$ cat src/rtl/sym_pkg.sv
// Shared definitions for the symmetric pair generator and the downstream
// axis-transform stage.
//   sym_state_e : control state (FILL = collecting a frame, EMIT = streaming pairs)
//   sym_width   : sample width helper, returns integer bits + fractional bits
package sym_pkg;

  typedef enum logic {
    FILL = 1'b0,
    EMIT = 1'b1
  } sym_state_e;

  function automatic int sym_width(input int m, input int n);
    return m + n;
  endfunction

endpackage

$ cat src/rtl/sym_pair_bank.sv
// One LEN x W sample bank with a single write port and two combinational read
// ports returning the mirrored pair (x[i], x[LEN-1-i]).
//   clk    : clock
//   we     : write enable
//   waddr  : write index 0..LEN-1
//   wdata  : sample to store
//   ridx   : pair index 0..LEN/2-1
//   f_data : x[ridx]
//   s_data : x[LEN-1-ridx]
// Storage is deliberately not reset; contents are only read after a full frame
// has been written.
module sym_pair_bank #(
  parameter int W   = 12,
  parameter int LEN = 8,
  localparam int AW = $clog2(LEN),
  localparam int IW = $clog2(LEN / 2)
) (
  input  logic                 clk,
  input  logic                 we,
  input  logic [AW-1:0]        waddr,
  input  logic signed [W-1:0]  wdata,
  input  logic [IW-1:0]        ridx,
  output logic signed [W-1:0]  f_data,
  output logic signed [W-1:0]  s_data
);

  logic signed [W-1:0] mem [LEN];
  logic [AW-1:0]       f_addr;
  logic [AW-1:0]       s_addr;

  always_ff @(posedge clk) begin
    if (we) begin
      mem[waddr] <= wdata;
    end
  end

  // LEN is a power of two, so LEN-1-i is the bitwise complement of i.
  assign f_addr = {1'b0, ridx};
  assign s_addr = ~f_addr;

  assign f_data = mem[f_addr];
  assign s_data = mem[s_addr];

endmodule

$ cat src/rtl/sym_pair_gen.sv
// Symmetric pair generator: buffers a frame of LEN signed fixed-point samples
// and emits the pairs (x[i], x[LEN-1-i]) for i = 0..LEN/2-1 with valid/ready
// handshakes on both sides. Samples pass bit-exact.
//   clk, rst            : clock, synchronous active-high reset
//   in_valid/in_ready   : input handshake
//   in_data             : signed sample, frame order x[0]..x[LEN-1]
//   out_valid/out_ready : output handshake
//   f_out, s_out        : pair elements x[i], x[LEN-1-i]
//   out_idx             : pair index i
//   out_last            : high with the final pair of a frame
// Build option SYM_PAIR_PINGPONG_EN: two banks so a new frame can be collected
// while the previous one is emitted. Default build uses a single bank.
module sym_pair_gen
  import sym_pkg::*;
#(
  parameter int M   = 4,
  parameter int N   = 8,
  parameter int LEN = 8
) (
  input  logic                                clk,
  input  logic                                rst,
  input  logic                                in_valid,
  output logic                                in_ready,
  input  logic signed [sym_width(M, N)-1:0]   in_data,
  output logic                                out_valid,
  input  logic                                out_ready,
  output logic signed [sym_width(M, N)-1:0]   f_out,
  output logic signed [sym_width(M, N)-1:0]   s_out,
  output logic [$clog2(LEN / 2)-1:0]          out_idx,
  output logic                                out_last
);

  localparam int W  = sym_width(M, N);
  localparam int AW = $clog2(LEN);
  localparam int IW = $clog2(LEN / 2);
  localparam logic [AW-1:0] LAST_W = AW'(LEN - 1);
  localparam logic [IW-1:0] LAST_I = IW'(LEN / 2 - 1);

  logic [AW-1:0] widx_reg;
  logic [IW-1:0] ridx_reg;
  logic          in_fire;
  logic          out_fire;

  assign in_fire  = in_valid && in_ready;
  assign out_fire = out_valid && out_ready;
  assign out_idx  = ridx_reg;
  assign out_last = out_valid && (ridx_reg == LAST_I);

`ifdef SYM_PAIR_PINGPONG_EN

  // full_reg[b] marks bank b as holding a complete frame awaiting emission.
  // Fill and emit selectors both toggle per frame, so frames leave in arrival
  // order. A bank is never set and cleared in the same cycle: setting needs
  // the fill bank empty, clearing needs the emit bank full.
  logic [1:0]          full_reg;
  logic                fill_sel_reg;
  logic                emit_sel_reg;
  sym_state_e          emit_state;
  logic signed [W-1:0] f_bank [2];
  logic signed [W-1:0] s_bank [2];

  assign emit_state = full_reg[emit_sel_reg] ? EMIT : FILL;
  assign in_ready   = !full_reg[fill_sel_reg];
  assign out_valid  = (emit_state == EMIT);
  assign f_out      = f_bank[emit_sel_reg];
  assign s_out      = s_bank[emit_sel_reg];

  always_ff @(posedge clk) begin
    if (rst) begin
      full_reg     <= '0;
      fill_sel_reg <= 1'b0;
      emit_sel_reg <= 1'b0;
      widx_reg     <= '0;
      ridx_reg     <= '0;
    end else begin
      if (in_fire) begin
        widx_reg <= widx_reg + 1'b1;
        if (widx_reg == LAST_W) begin
          full_reg[fill_sel_reg] <= 1'b1;
          fill_sel_reg           <= ~fill_sel_reg;
        end
      end
      if (out_fire) begin
        ridx_reg <= ridx_reg + 1'b1;
        if (ridx_reg == LAST_I) begin
          full_reg[emit_sel_reg] <= 1'b0;
          emit_sel_reg           <= ~emit_sel_reg;
        end
      end
    end
  end

  for (genvar gi = 0; gi < 2; gi++) begin : g_bank
    sym_pair_bank #(
      .W   (W),
      .LEN (LEN)
    ) u_bank (
      .clk    (clk),
      .we     (in_fire && (fill_sel_reg == 1'(gi))),
      .waddr  (widx_reg),
      .wdata  (in_data),
      .ridx   (ridx_reg),
      .f_data (f_bank[gi]),
      .s_data (s_bank[gi])
    );
  end

`else

  sym_state_e state_reg;
  sym_state_e state_next;

  always_ff @(posedge clk) begin
    if (rst) begin
      state_reg <= FILL;
      widx_reg  <= '0;
      ridx_reg  <= '0;
    end else begin
      state_reg <= state_next;
      // Both indices wrap naturally because LEN is a power of two.
      if (in_fire) begin
        widx_reg <= widx_reg + 1'b1;
      end
      if (out_fire) begin
        ridx_reg <= ridx_reg + 1'b1;
      end
    end
  end

  always_comb begin
    state_next = state_reg;
    in_ready   = 1'b0;
    out_valid  = 1'b0;
    case (state_reg)
      FILL: begin
        in_ready = 1'b1;
        if (in_fire && (widx_reg == LAST_W)) begin
          state_next = EMIT;
        end
      end
      EMIT: begin
        out_valid = 1'b1;
        if (out_fire && (ridx_reg == LAST_I)) begin
          state_next = FILL;
        end
      end
      default: state_next = FILL;
    endcase
  end

  sym_pair_bank #(
    .W   (W),
    .LEN (LEN)
  ) u_bank (
    .clk    (clk),
    .we     (in_fire),
    .waddr  (widx_reg),
    .wdata  (in_data),
    .ridx   (ridx_reg),
    .f_data (f_out),
    .s_data (s_out)
  );

`endif

endmodule

$ cat config.mk
export PLATFORM = asap7
export DESIGN_NAME = sym_pair_gen
export DESIGN_NICKNAME = d
export VERILOG_FILES = /design/src/rtl/sym_pkg.sv /design/src/rtl/sym_pair_bank.sv /design/src/rtl/sym_pair_gen.sv
export SDC_FILE = /design/constraint.sdc
export NUM_CORES = 1
export LEC_CHECK = 0
export BUFFER_PORTS_ARGS = -buffer_cell BUFx4_ASAP7_75t_R
export CORE_UTILIZATION = 50
export CORNER = TC
export CTS_CLUSTER_SIZE = 40
export DETAILED_ROUTE_END_ITERATION = 7
export HOLD_SLACK_MARGIN = 2.0
export MAX_ROUTING_LAYER = M5
export PLACE_DENSITY = 0.7
export SKIP_CTS_REPAIR_TIMING = 1
export SLEW_MARGIN = 40
export SYNTH_ARGS = -nofsm -noshare
export SYNTH_HDL_FRONTEND = slang
export SYNTH_HIERARCHICAL = 1
export SYNTH_MINIMUM_KEEP_SIZE = 0
export SYNTH_SLANG_ARGS = --single-unit
$ cat constraint.sdc
# times in ps, capacitances in fF
create_clock -name clk -period 261 [get_ports clk]
set_input_delay 0 -clock clk [delete_from_list [all_inputs] [get_ports clk]]
set_output_delay 0 -clock clk [all_outputs]
set_load 0.5 [all_outputs]
**Yosys cells after proc, flatten, opt, wreduce, memory -nomap -nowiden**

Memory sizes are Yosys's and may differ from the RTL's. A register that Yosys moved wholly into a read port is not among the register bits.
Cells that the tools add are included.

- Register bits after elaboration: 6
- Bits in writable memories: 96
- Output and inout bits: 29
- Memories: 1

Memories:

| memory | words | width | read ports | clocked after Yosys merged registers in | write ports | RTL line | RTL |
|---|---|---|---|---|---|---|---|
| u_bank.mem | 8 | 12 | 2 | 1 | 1 | sym_pair_bank.sv:27 | `logic signed [W-1:0] mem [LEN];` |

- $add $sub $neg: 2
- Equality and inequality tests: 2
- Mux-type cells: 9
- Bitwise logic cells: 2
- Reductions and logical operators: 5

Operators by type and width:

| operator | count |
|---|---|
| 2-to-1 mux 1 bit | 6 |
| 2-to-1 mux 3 bit | 2 |
| logical AND 1 bit | 5 |
| adder 3 x 1 -> 3 bit (second input constant) | 1 |
| == test 3 bit (second input constant) | 1 |
| inverter 2 -> 3 bit | 1 |
| adder 2 x 1 -> 2 bit (second input constant) | 1 |
| == test 2 bit (second input constant) | 1 |
| one-hot mux 1 bit (2 select lines) | 1 |
| inverter 1 bit | 1 |

**Depth between registers and ports, before layout**

- Word-level depth: 5
- Depth in mapped cells: 7

**By module**

The synthesis kept the hierarchy.

Modules (own cells, without submodules):

| module | instances | cells an instance | area each (um^2) | sequential area each (um^2) |
|---|---|---|---|---|
| sym_pair_bank | 1 | 574 | 67.928 | 27.994 |
| sym_pair_gen | 1 | 36 | 4.243 | 1.750 |

**Worst setup path before layout**

No wires, ideal clock.

- Path type: reg-to-reg
- From: reg state_reg
- To: mem u_bank.mem[7][1]
- Arrival time: 218.4 ps
- Required time: 241.2 ps
- Setup slack: 22.8 ps
- Stages on the path, launching flop included: 7
- Buffers on the path: 3
- Period minus slack after synthesis: 238.2 ps
- Cells stage by stage: DFFHQNx1 AND2x4 BUFx6f AND4x1 BUFx6f BUFx3 AO21x1

- Longest elaborated chain between the ends: 4

RTL lines:

| item | RTL line | RTL |
|---|---|---|
| from (decl) | sym_pair_gen.sv:110 | `sym_state_e state_reg;` |
| from (signal assigned) | sym_pair_gen.sv:119 | `state_reg <= state_next;` |
| 2-to-1 mux 1 bit | sym_pair_gen.sv:134 | `case (state_reg)` |
| logical AND 1 bit | sym_pair_gen.sv:44 | `assign in_fire = in_valid && in_ready;` |
| via in_fire | sym_pair_gen.sv:41 | `logic in_fire;` |
| 2-to-1 mux 1 bit | sym_pair_bank.sv:32 | `if (we) begin` |
| 2-to-1 mux 1 bit (not written as such) | sym_pair_bank.sv:33 | `mem[waddr] <= wdata;` |
| to (decl) | sym_pair_bank.sv:27 |  |

The timed path passes the listed nets, and every way through them passes these cells.

**Final worst setup path**

- From: reg ridx_reg[1], in the netlist out_idx[1]
- To: out s_out[11]

- Longest elaborated chain between the ends: 2

RTL lines:

| item | RTL line | RTL |
|---|---|---|
| from (decl) | sym_pair_gen.sv:40 | `logic [IW-1:0] ridx_reg;` |
| from (signal assigned) | sym_pair_gen.sv:125 | `ridx_reg <= ridx_reg + 1'b1;` |
| inverter 2 -> 3 bit | sym_pair_bank.sv:39 | `assign s_addr = ~f_addr;` |
| memory (8 x 12 bit) | - |  |
| to (decl) | sym_pair_gen.sv:28 | `output logic signed [sym_width(M, N)-1:0] s_out,` |

No other way between the ends.

==> impl_metrics.json <==
{
  "yosys.area.top_type": "DFFHQNx1",
  "ys_ff_latch": 102,
  "grt_overflow": 0,
  "cp.arrival_ps": 299,
  "cts_tree": "done",
  "hold_viol_final": 0,
  "synthCells": 610,
  "fmax_mhz": 3350,
  "crit_fanout": 6,
  "p_total_mw": 1.22,
  "worstMarginPinSlew_ps": 107,
  "worstPathRequired_ps": 261,
  "synth_top_area_frac": 0.412,
  "wl_m3_um": 869,
  "first_pass_iters": 4,
  "clockBufferDepth": 2,
  "p_per_area_nw_per_um2": 14500,
  "io_pins": 45,
  "synth_fp_nets": 626,
  "syn_to_final_growth_pct": 16.8,
  "layout_setup_ws_ps": -37.7,
  "die_w_um": 14.0,
  "rr_worst_depth": 6,
  "status": "finished with violations",
  "grt_pass1_vias": 4900,
  "syn-cell-area_sq_um": 72.2,
  "drt-m2-wl_um": 660,
  "drtIter0Drc": 123,
  "end_kind": "output pin",
  "holdPathStages": 5,
  "clkTransAtPathRegs_ps": 29,
  "insertion_delay_ps": 67,
  "hpwl_um": 989,
  "synth_cell_types": 22,
  "fin_setup_tns_ps": -792,
  "hold_slack_ps": 12.0,
  "nFillCells": 767,
  "rsz0062_at_grt": "yes",
  "grt_max_degree": 54,
  "leakagePower_nw": 84.6,
  "track_usage": 0.124,
  "initial_core_util": 0.507,
  "avgSynthCellArea_sq_um": 0.118,
  "routed.top_layer": "M5",
  "largest_reg_flops": 96,
  "fin_cells": 788,
  "min_period_ps": 299,
  "yosysWarnings": 33,
  "core_area_sq_um": 142,
  "viasPerCell": 7.26,
  "root_buffer": "BUFx4",
  "ys.flop_type": "DFFHQNx1",
  "wl_m4_um": 168,
  "violations": "setup timing",
  "synth_common_cells": "137 x AO21x1, 108 x INVx1, 102 x DFFHQNx1, 50 x AND4x1, 40 x NOR2x1",
  "yosys-top-cells-area": "DFFHQNx1 41%, AO21x1 17%, AND4x1 7.1%",
  "vias": 5724,
  "criticalPathCategory": "reg2out",
  "yosysMostFrequentCell": "AO21x1",
  "relSlewSlack": 0.664,
  "start_kind": "flop",
  "post_drt_wl_per_cell_um": 2.20,
  "ir_drop_mv": 3.98,
  "drv_cap": 0,
  "grt_pass1_wl_mm": 2.40,
  "finalMaxSlewViolations": 0,
  "place_congestion": 0.560,
  "dp_cells": 711,
  "route.detailed.drc": 0,
  "die_h_um": 14.0,
  "cts-buffers-inserted": 9,
  "period_share": 1.14,
  "htreeDepth": 3,
  "synth-async-reset-ratio": 0,
  "drt_wl_total_mm": 1.74,
  "design.die.area_sq_um": 196,
  "ys_seq_area_frac": 0.412,
  "final_core_util": 0.592,
  "drtAntennaViolNets": 0,
  "clock-sinks": 102,
  "setup_violations": 24,
  "finClkSkew_ps": 4.33,
  "rows": 44,
  "diodes": 0,
  "layout.nets": 711,
  "drive_gt1_frac": 0.269,
  "hold_path_class": "in2reg",
  "portBuffers": 44
}
kinds of logic after synthesis:
kind of cell           count (synthesis)  share of synthesized area
flip-flops                           102                      0.412
XOR/XNOR                               1                    0.00222
buffers and inverters                163                      0.133
AO/OA/AOI/OAI                        173                      0.222
AND/OR/NAND/NOR                      171                      0.231
cells in the final DEF (no fill, tap or decap), drive strengths merged, types with 15 or more instances in the layout:
cell    Yosys  routed
AO21      148     148
BUF        53     139
INV       110     114
DFFHQN    102     102
AND4       50      50
NOR2       40      40
NAND2      28      28
OA211      24      24
AND5       24      24
AND3       15      15
final cells by class:
cell class | count | area, sq um | share of cell area
inverter | 110 | 4.90 | 0.0581
clock buffer | 14 | 1.69 | 0.0201
tap | 88 | 2.57 | 0.0304
sequential | 102 | 29.8 | 0.353
clock inverter | 2 | 0.146 | 0.00173
timing repair inverter | 2 | 0.146 | 0.00173
timing repair buffer | 125 | 12.3 | 0.146
multi-input combinational | 345 | 32.8 | 0.389
metrics by stage:
step | cell area [sq um] | worst slack, ps
2_1_floorplan | 72.2 | 22.8
3_3_place_gp | 77.1 | 22.8
3_5_place_dp | 77.1 | 20.3
4_1_cts | 78.9 | -58.1
5_1_grt | 84.3 | -48.0
6_report | 84.3 | -37.7
per-layer routing:
metal	GRT usage	vias to the layer above
M5	0.0303	0
M3	0.189	366
M7	-	-
M4	0.0242	42
M2	0.221	3076
M6	-	0
M1	-	2240
worst paths after layout:
check                        start  slack, ps                to
hold reg to reg   u_bank/mem[3][8]         65  u_bank/mem[3][8]
setup / recovery        out_idx[1]        -38         s_out[11]
hold / removal           out_ready         12        out_idx[1]
setup reg to reg       widx_reg[2]         13  u_bank/mem[7][9]
where the power goes:
| part | total, mW | switching, mW | internal, mW |
|---|---|---|---|
| registers | 0.661 | 0.0454 | 0.615 |
| logic | 0.284 | 0.129 | 0.155 |
| clock network | 0.275 | 0.153 | 0.122 |
| total | 1.22 | 0.327 | 0.892 |
critical path, stage by stage (launching register included):
cell	delay [ps]
DFFHQNx2	67
BUFx6f	25
INVx5	16
BUFx6f	21
BUFx6f	14
NAND2x1	6
OA211x2	36
AO21x1	25
BUFx4f	19
No activity file was read; power rests on OpenSTA's default activity.
